**src/rtl/cop_req_issue.sv**
```systemverilog
// Turns COP command-FIFO fetch entries into a train of fixed-size DDR read bursts,
// tagged with the requester position/source, under an outstanding-burst credit limit.
module cop_req_issue #(
    parameter int unsigned BURSTS_PER_REQ  = 16,
    parameter int unsigned BURST_BEATS     = 64,
    parameter int unsigned ADDR_STEP       = 64,
    parameter int unsigned MAX_OUTSTANDING = 4
) (
    input  logic        clk,
    input  logic        rst_n,
    output logic        fifo_rd_en,
    input  logic [44:0] fifo_dout,
    input  logic        fifo_valid,
    input  logic        fifo_empty,
    output logic        cmd_valid,
    input  logic        cmd_ready,
    output logic [29:0] cmd_addr,
    output logic [7:0]  cmd_len,
    output logic [7:0]  cmd_pos_1st,
    output logic [2:0]  cmd_pos_2nd,
    output logic [1:0]  cmd_src_type,
    output logic        cmd_last,
    input  logic        burst_done,
    output logic        busy,
    output logic        err_wr
);

    localparam logic [1:0] StIdle    = 2'd0;
    localparam logic [1:0] StPop     = 2'd1;
    localparam logic [1:0] StCapture = 2'd2;
    localparam logic [1:0] StIssue   = 2'd3;

    localparam logic [7:0]  LastK  = 8'(BURSTS_PER_REQ - 1);
    localparam logic [7:0]  LenVal = 8'(BURST_BEATS - 1);
    localparam logic [29:0] Step   = 30'(ADDR_STEP);
    localparam logic [3:0]  MaxOut = 4'(MAX_OUTSTANDING);

    logic [1:0]  state_q, state_d;
    logic [7:0]  k_q, k_d;
    logic [3:0]  out_q, out_d;
    logic [29:0] addr_q, addr_d;
    logic [7:0]  pos1_q, pos1_d;
    logic [2:0]  pos2_q, pos2_d;
    logic [1:0]  src_q, src_d;
    logic        valid_q, valid_d;
    logic        last_q, last_d;
    logic        rd_q, rd_d;
    logic        err_q, err_d;
    logic        busy_q, busy_d;
    logic [7:0]  len_q;
    logic        hs;
    logic        dec;

    assign hs  = valid_q & cmd_ready;
    // A completion with nothing outstanding is ignored.
    assign dec = burst_done & (out_q != 4'd0);

    always_comb begin
        out_d = out_q;
        if (hs && !dec) begin
            out_d = out_q + 4'd1;
        end else if (!hs && dec) begin
            out_d = out_q - 4'd1;
        end
    end

    always_comb begin
        state_d = state_q;
        k_d     = k_q;
        addr_d  = addr_q;
        pos1_d  = pos1_q;
        pos2_d  = pos2_q;
        src_d   = src_q;
        valid_d = valid_q;
        last_d  = last_q;
        rd_d    = 1'b0;
        err_d   = 1'b0;
        unique case (state_q)
            StIdle: begin
                if (!fifo_empty) begin
                    rd_d    = 1'b1;
                    state_d = StPop;
                end
            end
            StPop: state_d = StCapture;
            StCapture: begin
                if (fifo_valid) begin
                    if (!fifo_dout[0]) begin
                        state_d = StIdle;
                    end else if (fifo_dout[1]) begin
                        err_d   = 1'b1;
                        state_d = StIdle;
                    end else begin
                        addr_d  = fifo_dout[44:15];
                        pos1_d  = fifo_dout[9:2];
                        pos2_d  = fifo_dout[12:10];
                        src_d   = fifo_dout[14:13];
                        k_d     = 8'd0;
                        last_d  = (LastK == 8'd0);
                        state_d = StIssue;
                    end
                end
            end
            StIssue: begin
                if (hs) begin
                    // Drop valid for one cycle while the next address registers.
                    valid_d = 1'b0;
                    k_d     = k_q + 8'd1;
                    addr_d  = addr_q + Step;
                    last_d  = ((k_q + 8'd1) == LastK);
                    if (last_q) begin
                        last_d  = 1'b0;
                        state_d = StIdle;
                    end
                end else if (!valid_q) begin
                    valid_d = (out_d < MaxOut);
                end
            end
            default: state_d = StIdle;
        endcase
        busy_d = (state_d != StIdle) | (out_d != 4'd0) | rd_d;
    end

    always_ff @(posedge clk or negedge rst_n) begin
        if (!rst_n) begin
            state_q <= StIdle;
            k_q     <= 8'd0;
            out_q   <= 4'd0;
            addr_q  <= 30'd0;
            pos1_q  <= 8'd0;
            pos2_q  <= 3'd0;
            src_q   <= 2'd0;
            valid_q <= 1'b0;
            last_q  <= 1'b0;
            rd_q    <= 1'b0;
            err_q   <= 1'b0;
            busy_q  <= 1'b0;
            len_q   <= 8'd0;
        end else begin
            state_q <= state_d;
            k_q     <= k_d;
            out_q   <= out_d;
            addr_q  <= addr_d;
            pos1_q  <= pos1_d;
            pos2_q  <= pos2_d;
            src_q   <= src_d;
            valid_q <= valid_d;
            last_q  <= last_d;
            rd_q    <= rd_d;
            err_q   <= err_d;
            busy_q  <= busy_d;
            len_q   <= LenVal;
        end
    end

    assign fifo_rd_en   = rd_q;
    assign cmd_valid    = valid_q;
    assign cmd_addr     = addr_q;
    assign cmd_len      = len_q;
    assign cmd_pos_1st  = pos1_q;
    assign cmd_pos_2nd  = pos2_q;
    assign cmd_src_type = src_q;
    assign cmd_last     = last_q;
    assign busy         = busy_q;
    assign err_wr       = err_q;

endmodule
```
**config.mk**
```make
export PLATFORM = ihp-sg13g2
export DESIGN_NAME = cop_req_issue
export DESIGN_NICKNAME = d
export VERILOG_FILES = /design/src/rtl/cop_req_issue.sv
export SDC_FILE = /design/constraint.sdc
export NUM_CORES = 1
export LEC_CHECK = 0
export BUFFER_PORTS_ARGS = -buffer_cell sg13g2_buf_2
export CORE_MARGIN = 18
export CORE_UTILIZATION = 51
export CTS_BUF_LIST = sg13g2_buf_8
export DETAILED_ROUTE_END_ITERATION = 12
export MAX_ROUTING_LAYER = Metal4
export PLACE_DENSITY_LB_ADDON = 0.1
export SYNTH_ARGS = -nofsm -noshare
export SYNTH_HDL_FRONTEND = slang
export SYNTH_SLANG_ARGS = --single-unit
```
**constraint.sdc**
```tcl
create_clock -name clk -period 1.4 [get_ports clk]
set_clock_uncertainty 0.05 [all_clocks]
set_input_delay 0.07 -clock clk [delete_from_list [all_inputs] [get_ports clk]]
set_output_delay 0.07 -clock clk [all_outputs]
set_load 0.02 [all_outputs]
```
==> results of run 1 <==
==> power groups by stage <==
stage	sequential (mW)	clock [mW]	combinational (mW)
2_1_floorplan	4.09	0	1.18
3_5_place_dp	3.81	0	2.46
3_3_place_gp	3.79	0	2.42
5_1_grt	3.88	1.46	2.78
4_1_cts	3.80	1.39	2.52
6_report	3.81	1.37	2.53
==> state kept, by name (all words and copies together) (netlist names) <==
signal        flops
busy              1
cmd_addr         30
cmd_last          1
cmd_len           1
cmd_pos_1st       8
cmd_pos_2nd       3
cmd_src_type      2
cmd_valid         1
err_wr            1
fifo_rd_en        1
k_q               8
out_q             4
state_q           2
==> kinds of logic (layout without fill, tap and decap cells) <==
logic type             Yosys count  count (layout)  share of synthesized area
XOR/XNOR                         1               1                    0.00235
AO/OA/AOI/OAI                  109             109                      0.171
other                            2               3                    0.00235
multiplexers                    16              16                     0.0470
flip-flops                      63              63                      0.499
AND/OR/NAND/NOR                142             142                      0.211
buffers and inverters           53             230                     0.0666
==> layer usage <==
layer | track usage | up-vias
Metal3 | 0.144 | 96
Metal1 | - | 1764
Metal2 | 0.236 | 1554
Metal4 | 0.00239 | 0
Metal5 | - | -
==> cell type report <==
class,count,area [um^2]
inverter,24,131
tie,3,21.8
clock buffer,17,401
clock inverter,1,5.44
timing repair buffer,188,1840
sequential,63,3090
fill,531,3430
multi-input combinational,268,2670
==> timing repair <==
action / in CTS / in global routing
endpoints found under the setup margin: 0 / 20
gates resized for setup: 0 / 2
hold buffers: 25 / 0
endpoints found under the hold margin: 23 / 0
setup buffers: 0 / 2
==> metrics by stage <==
stage	instance area [um^2]	instances	power, mW
6_report	8160	564	7.71
5_1_grt	8160	564	8.12
4_1_cts	8120	562	7.71
3_5_place_dp	7310	519	6.27
3_3_place_gp	7310	519	6.20
2_1_floorplan	6190	387	5.27
==> cells in the mapped netlist, drive strengths merged, types with 3 or more instances <==
cell    instances
a22oi          11
inv            24
and4            7
and3            3
nand4           9
a21oi          31
a21o            9
nand2b         10
nor3           11
o21ai          55
or3             3
nor2           24
mux2           16
nand2          25
dfrbpq         63
buf            29
and2           12
nand3          29
a221oi          3
==> worst paths after layout <==
path	end	slack (ps)	cells past startpoint
setup / recovery	err_wr	110	6
hold reg to reg	cmd_addr[17]	250	2
min in group asynchronous	cmd_valid	120	2
hold / removal	cmd_addr[27]	6	3
max in group asynchronous	cmd_pos_1st[5]	830	3
setup reg to reg	cmd_addr[27]	110	5
==> worst max-delay path, cell delays in order <==
cell	delay (ps)
dlygate4sd3_1	360
buf_2	80
nand2_1	40
dlygate4sd3_1	370
nor2_1	50
dlygate4sd3_1	370
==> run metrics, run 1 <==
Clock power frac=0.178; ant diodes=0; worst setup margin=109 ps; DRT Metal2 WL=7.36 mm; crit path capture type=flop; Slew Limit Fails=0; sequential cell area fraction in the yosys report=0.499; row count=28; total grt overflow=0; Hold Fails Final Rpt=0; Yosys Warn Count=1; startpoint types=primary input; clk buf depth=2; GRT Total Usage=0.129; # Max-Cap Violations=0; final worst path period share=0.922; Clock Sinks=63; Cells after Synth=386; start point of the critical path=fifo_dout[0]; leakage power=277 nW; H-tree Lvls=4; fraction of layout cells with a size suffix above 1=0.238; Hold Startpoint=fifo_dout[42]; Req. time, crit path=1460 ps; outcome=finished, violations left; top sig layer=Metal4; Final #Nets=616; TritonCTS buffer count=17; Vias/cell=6.05; Mean Syn Cell Area=16.0 um^2; vias=3414; fin util=0.704; critical path type=primary input to flop; Metal3 WL post-DR=6.55 mm; peak fanout along the critical path=2; Internal=5.35 mW; Slew headroom=0.901; Initial Util=0.534; combinational share of power=0.328; routed length per instance=25.5 um; most frequent cells in the layout=buf_2 (109), dfrbpq_1 (63), o21ai_1 (55), buf_1 (51), a21oi_1 (31); final WL=14.4 mm; Die ar.=0.0213 mm^2; cell taking the most area after synthesis=dfrbpq_1; Tapcell Cnt=0; setup TNS=0 ps; Area contributors post-synth=dfrbpq_1 (50%), o21ai_1 (8.1%), mux2_1 (4.7%); Die X=146 um; Final min period=1290 ps; Clock Latency Late Sink=230 ps; DIE HEIGHT=146 um; CTS tree=done; Switching Fraction=0.306; IO Pins=107; Worst Max-Slew Pin Slew=249 ps; largest net degree at the start of global routing=17; Worst EP arrival=1350 ps; most common flop cell mapped by yosys=dfrbpq_1; CTS clk-pin slew, worst paths=30 ps; Final HPWL DP=10.8 mm; Critical R2R Launch=cmd_addr[16]; number of global-route vias before repair=3499; failing checks=fanout limit; First-pass DRT Iterations=4; power density over cell area=946 mW/mm^2; Core Area=0.0116 mm^2; Synth top area share=0.499; max-fanout violation count=1; global-route wire length before repair=22.7 mm; WL Metal4=469 um; most common cell after layout, fill and taps aside=buf_2; Hold Path Class=primary input to flop; initial antenna violation count=0; Yosys cell types=33; Post-Syn Area=0.00618 mm^2; VDD IR max=16.3 mV; NetSw=2.36 mW; Root Driver=buf_8; f_max=774 MHz; Final GP Congestion=0.689; antenna-violating nets left=0; Initial DRC Count=163; Layout area overhead=31.9%; register bit count reported by yosys=63; IO Port Bufs=104; RSZ-0062 raised after global routing=false; Hold WS=6.46 ps; register share of total power=0.494; DRC Markers=0; setup slack at placement=80.0 ps; Final setup viols=0
Note: power is estimated with default switching activity, not from simulation.
==> inputs of run 2 (changes only) <==
Settings changed: CELL_PAD_IN_SITES_DETAIL_PLACEMENT from default to 1, CELL_PAD_IN_SITES_GLOBAL_PLACEMENT from default to 2, CORE_UTILIZATION 51 to 34.
==> run metrics, run 2 (same netlist as run 1, synthesis figures left out) <==
worst hold endpoint=cmd_addr[27]; H-tree Lvls=4 (unchanged); Worst EP arrival=1330 ps (-20 ps); outcome=finished, violations left; Hold Startpoint=fifo_dout[42]; DRC Markers=0 (unchanged); fin util=0.465 (-0.239); Hold Path Class=primary input to flop; Crit path top cell by count=buf_2; largest net degree at the start of global routing=17 (unchanged); clk buf depth=2 (unchanged); RSZ-0062 raised after global routing=false; FF-to-FF path depth=5 (unchanged); final worst path period share=0.916 (-0.00613); buffers plus inverters on the worst setup path=5 (+1); routed length per instance=27.9 um (+9.2%); fraction of layout cells with a size suffix above 1=0.244 (+0.00674); f_max=780 MHz (+0.67%); number of global-route vias before repair=3696 (+5.6%); Root Driver=buf_8; DIE HEIGHT=171 um (+17%); crit path capture type=flop; VDD IR max=14.9 mV (-8.6%); Critical R2R Launch=cmd_addr[17]; Final #Nets=625 (+1.5%); vias=3358 (-1.6%); worst setup margin=117 ps (+8.58 ps); Final min period=1280 ps (-8.58 ps); power density over cell area=952 mW/mm^2 (+0.68%); total grt overflow=0 (unchanged); GRT Total Usage=0.106 (-0.0235); Die ar.=0.0292 mm^2 (+37%); top sig layer=Metal4; Layout area overhead=33.7%; # Max-Cap Violations=0 (unchanged); Clock Latency Late Sink=230 ps (about the same); Vias/cell=5.86 (-3.2%); setup TNS=0 ps (unchanged); critical path cell sequence=dlygate4sd3_1 > buf_2 > nand2b_1 > o21ai_1 > buf_2 > and2_1 > buf_8 > buf_2 > o21ai_1 > a22oi_1; IO Pins=107 (unchanged); initial antenna violation count=0 (unchanged); Clock Sinks=63 (unchanged); failing checks=fanout limit; global-route wire length before repair=25.0 mm (+10%); max-fanout violation count=1 (unchanged); ant diodes=0 (unchanged); Tapcell Cnt=0 (unchanged); max reg flops=30 (unchanged); CTS clk-pin slew, worst paths=30 ps (about the same); final WL=16.0 mm (+11%); Worst Max-Slew Pin Slew=261 ps (+11.8 ps); Slew Limit Fails=0 (unchanged); R2R setup slack=130 ps (+20 ps); Final HPWL DP=12.3 mm (+15%); First-pass DRT Iterations=4 (unchanged); CTS tree=done; Worst path top cell family by delay=buffers and inverters; Req. time, crit path=1440 ps (-20 ps); Hold Fails Final Rpt=0 (unchanged); Initial Util=0.348 (-0.186); crit path max-delay cell type=dlygate4sd3_1; most common cell after layout, fill and taps aside=buf_2; peak fanout along the critical path=8 (+6); most frequent cells in the layout=buf_2 (113), dfrbpq_1 (63), o21ai_1 (55), buf_1 (52), a21oi_1 (31); critical path type=primary input to flop; startpoint types=primary input; Slowest Stage Delay on Critical Path=340 ps (-30 ps); leakage power=595 nW (+110%); Final setup viols=0 (unchanged); Metal3 WL post-DR=6.93 mm (+5.8%); TritonCTS buffer count=17 (unchanged); Slew headroom=0.896 (-0.00472); r2r endpoint=cmd_addr[29]; antenna-violating nets left=0 (unchanged); Final GP Congestion=0.574 (-17%); Die X=171 um (+17%); row count=35 (+25%); Core Area=0.0178 mm^2 (+54%); Initial DRC Count=172 (+5.5%); DRT Metal2 WL=8.89 mm (+21%); WHS Path Cells=3 (unchanged); IO Port Bufs=104 (unchanged); setup slack at placement=-27.1 ps (-107 ps); WL Metal4=136 um (-71%)
## run 2: area by class of cell
cell class	count	area (um^2)
multi-input cells	268	2670
clock inverters	1	5.44
repair buffers	197	1950
flip-flops and latches	63	3090
tie cells	3	21.8
inverters	24	131
clock buffers	17	401
fillers	1253	9520
## run 2: what timing repair did
action                                  in CTS  in global routing
hold endpoints to repair                    23                  0
setup buffers                                1                  2
hold buffers                                25                  0
resized for setup                            0                  1
endpoints found under the setup margin       4                  5
pin swaps                                    1                  1
## run 2: where the power goes
part           total [mW]  internal (mW)  switching (mW)
Clock                1.41          0.883           0.530
Combinational        2.70           1.12            1.58
Sequential           3.75           3.41           0.335
Total                7.87           5.42            2.45
## run 2: worst max-delay path by stage
stage | startpoint | end | cells after the start
2_1_floorplan | cmd_addr[6] | cmd_addr[26] | 7
5_1_grt | cmd_addr[8] | cmd_addr[14] | 6
3_3_place_gp | cmd_addr[11] | cmd_addr[27] | 5
4_1_cts | fifo_dout[0] | cmd_addr[9] | 9
6_report | fifo_dout[0] | cmd_addr[9] | 10
3_5_place_dp | cmd_addr[11] | cmd_addr[29] | 5
## run 2: per-stage QoR
step	std cells	hold slack, ps	total power [mW]	instance area, um^2
3_3_place_gp	527	150	6.40	7410
5_1_grt	573	6.10	8.34	8260
3_5_place_dp	527	154	6.44	7410
6_report	573	7.87	7.87	8260
4_1_cts	571	2.87	7.94	8240
2_1_floorplan	387	82.1	5.27	6190
## run 2: layer usage
layer	up-vias	global-route usage
Metal1	1782	-
Metal2	1551	0.197
Metal3	25	0.117
Metal4	0	0
Metal5	-	-
## run 2: worst register-to-register path, stage by stage (launching register included)
cell and delay [ps]:
dfrbpq_1 190, and2_1 110, and4_1 290, nand3_1 230
mux2_1 180, o21ai_1 80
==> inputs of run 3 (changes only) <==
Clock period 1.4 ns to 1.2 ns, I/O delays scaled along.
==> run metrics, run 3 (same netlist as run 1, synthesis figures left out) <==
IO Pins=107 (unchanged); max-fanout violation count=1 (unchanged); largest net degree at the start of global routing=17 (unchanged); R2R setup slack=-60 ps (-190 ps); f_max=796 MHz; Hold Path Class=primary input to flop; combinational share of power=0.363 (+0.019); vias=3506 (+4.4%); most frequent cells in the layout=buf_2 (113), buf_1 (65), o21ai_1 (55), dfrbpq_1 (52), inv_1 (39); Final min period=1260 ps; GRT Total Usage=0.109 (+0.00333); Clock Sinks=63 (unchanged); Hold Fails Final Rpt=0 (unchanged); DIE HEIGHT=171 um (unchanged); Final GP Congestion=0.590 (+2.9%); register share of total power=0.456 (-0.021); fraction of layout cells with a size suffix above 1=0.277 (+0.0330); row count=35 (unchanged); worst hold endpoint=cmd_addr[25]; Final setup viols=5 (+5); worst setup margin=-55.6 ps (-173 ps); antenna-violating nets left=0 (unchanged); Clock power frac=0.181 (about the same); setup TNS=-179 ps (-179 ps); CTS tree=done; outcome=finished, violations left; Initial Util=0.348 (unchanged); power density over cell area=1090 mW/mm^2 (+15%); Initial DRC Count=211 (+23%); fin util=0.493 (+0.0286); Tapcell Cnt=0 (unchanged); RSZ-0062 raised after global routing=true; WHS Path Cells=3 (unchanged); total grt overflow=0 (unchanged); Clock Latency Late Sink=220 ps (about the same); design area=0.00877 mm^2 (+6.1%); CTS clk-pin slew, worst paths=30 ps (about the same); Internal=6.57 mW (+21%); Hold WS=7.49 ps (-0.386 ps); leakage power=565 nW (-5.0%); First-pass DRT Iterations=4 (unchanged); FF-to-FF path depth=9 (+4); Root Driver=buf_8; startpoint types=flop; Slew Limit Fails=0 (unchanged); Worst EP arrival=1300 ps (-30 ps); H-tree Lvls=4 (unchanged); global-route wire length before repair=25.9 mm (+3.5%); ant diodes=0 (unchanged); Slew headroom=0.908 (+0.0121); most common cell after layout, fill and taps aside=buf_2; Core Area=0.0178 mm^2 (unchanged); Die ar.=0.0292 mm^2 (unchanged); number of global-route vias before repair=3832 (+3.7%); clk buf depth=2 (unchanged); Worst Max-Slew Pin Slew=231 ps (-30.4 ps); Vias/cell=5.72 (-2.4%); NetSw=3.00 mW (+23%); routed length per instance=27.4 um (-1.6%); Final #Nets=651 (+4.2%); critical path type=flop to flop; failing checks=fanout limit, setup timing; Layout area overhead=41.9%; max reg flops=30 (unchanged); r2r endpoint=cmd_addr[17]; Critical R2R Launch=cmd_addr[10]; Req. time, crit path=1250 ps (-190 ps); initial antenna violation count=0 (unchanged); Final HPWL DP=12.9 mm (+4.8%); Hold Startpoint=fifo_dout[40]; VDD IR max=39.0 mV (+160%); final WL=16.8 mm (+5.3%); IO Port Bufs=104 (unchanged); crit path capture type=flop; Switching Fraction=0.313 (+0.00230); peak fanout along the critical path=8 (unchanged); # Max-Cap Violations=0 (unchanged); TritonCTS buffer count=17 (unchanged); Placed Area=0.00770 mm^2 (+4.0%); DRC Markers=0 (unchanged); final worst path period share=1.05; Die X=171 um (unchanged)
## run 3: cell types whose count changed in the layout (fill, tap and decap cells not counted), sizes merged
cell | before | now
inv | 25 | 39
dlygate4sd3 | 25 | 27
buf | 189 | 213
## run 3: power by group through the flow
stage               Combinational (mW)  Sequential (mW)  Clock [mW]
finish                            3.48             4.36        1.73
global route                      3.84             4.44        1.88
CTS                               3.45             4.37        1.77
detailed placement                3.36             4.39           0
global placement                  3.29             4.36           0
floorplan                         1.38             4.80           0
## run 3: area by class of cell
cell class              instances  area [um^2]
clock buffers                  17          401
fillers                      1252         9010
repair buffers                223         2340
tie cells                       3         21.8
flip-flops and latches         63         3110
multi-input cells             268         2690
clock inverters                15         81.6
inverters                      24          131
## run 3: worst max path at each step
| stage | start | end | slack (ps) | depth (start not counted) |
|---|---|---|---|---|
| 2_1_floorplan | cmd_addr[6] | cmd_addr[26] | -20 | 7 |
| 3_3_place_gp | cmd_addr[12] | cmd_addr[27] | -6 | 6 |
| 3_5_place_dp | cmd_addr[12] | cmd_addr[27] | -40 | 6 |
| 4_1_cts | cmd_addr[10] | cmd_addr[27] | -50 | 6 |
| 5_1_grt | cmd_addr[10] | cmd_addr[17] | -130 | 9 |
| 6_report | cmd_addr[10] | cmd_addr[17] | -60 | 9 |
## run 3: repair_timing
item / 4_1_cts / 5_1_grt
endpoints found under the hold margin: 25 / 0
hold buffers: 27 / 0
setup buffers: 3 / 9
gates resized for setup: 1 / 14
endpoints found under the setup margin: 11 / 50
pin swaps: 5 / 9
## run 3: metrics by stage
step / total power [mW] / std cells / setup WS, ps
floorplan: 6.18 / 387 / -18.6
global placement: 7.66 / 543 / -6.46
detailed placement: 7.75 / 543 / -37.7
CTS: 9.59 / 605 / -48.4
global route: 10.2 / 613 / -132
finish: 9.57 / 613 / -55.6
## run 3: layer usage
metal / global-route usage / vias up / wire [um]
Metal5: - / - / 0
Metal4: 0.00110 / 0 / 113
Metal3: 0.118 / 33 / 6820
Metal2: 0.206 / 1620 / 9870
Metal1: - / 1853 / -
## run 3: worst max-delay path, stage by stage, from the launching register on
cell and delay [ps]:
dfrbpq_2 180, nand4_1 160, nor3_2 140, buf_8 120
buf_2 80, buf_8 80, nand3_1 110, buf_1 100
o21ai_1 40, a21oi_1 80
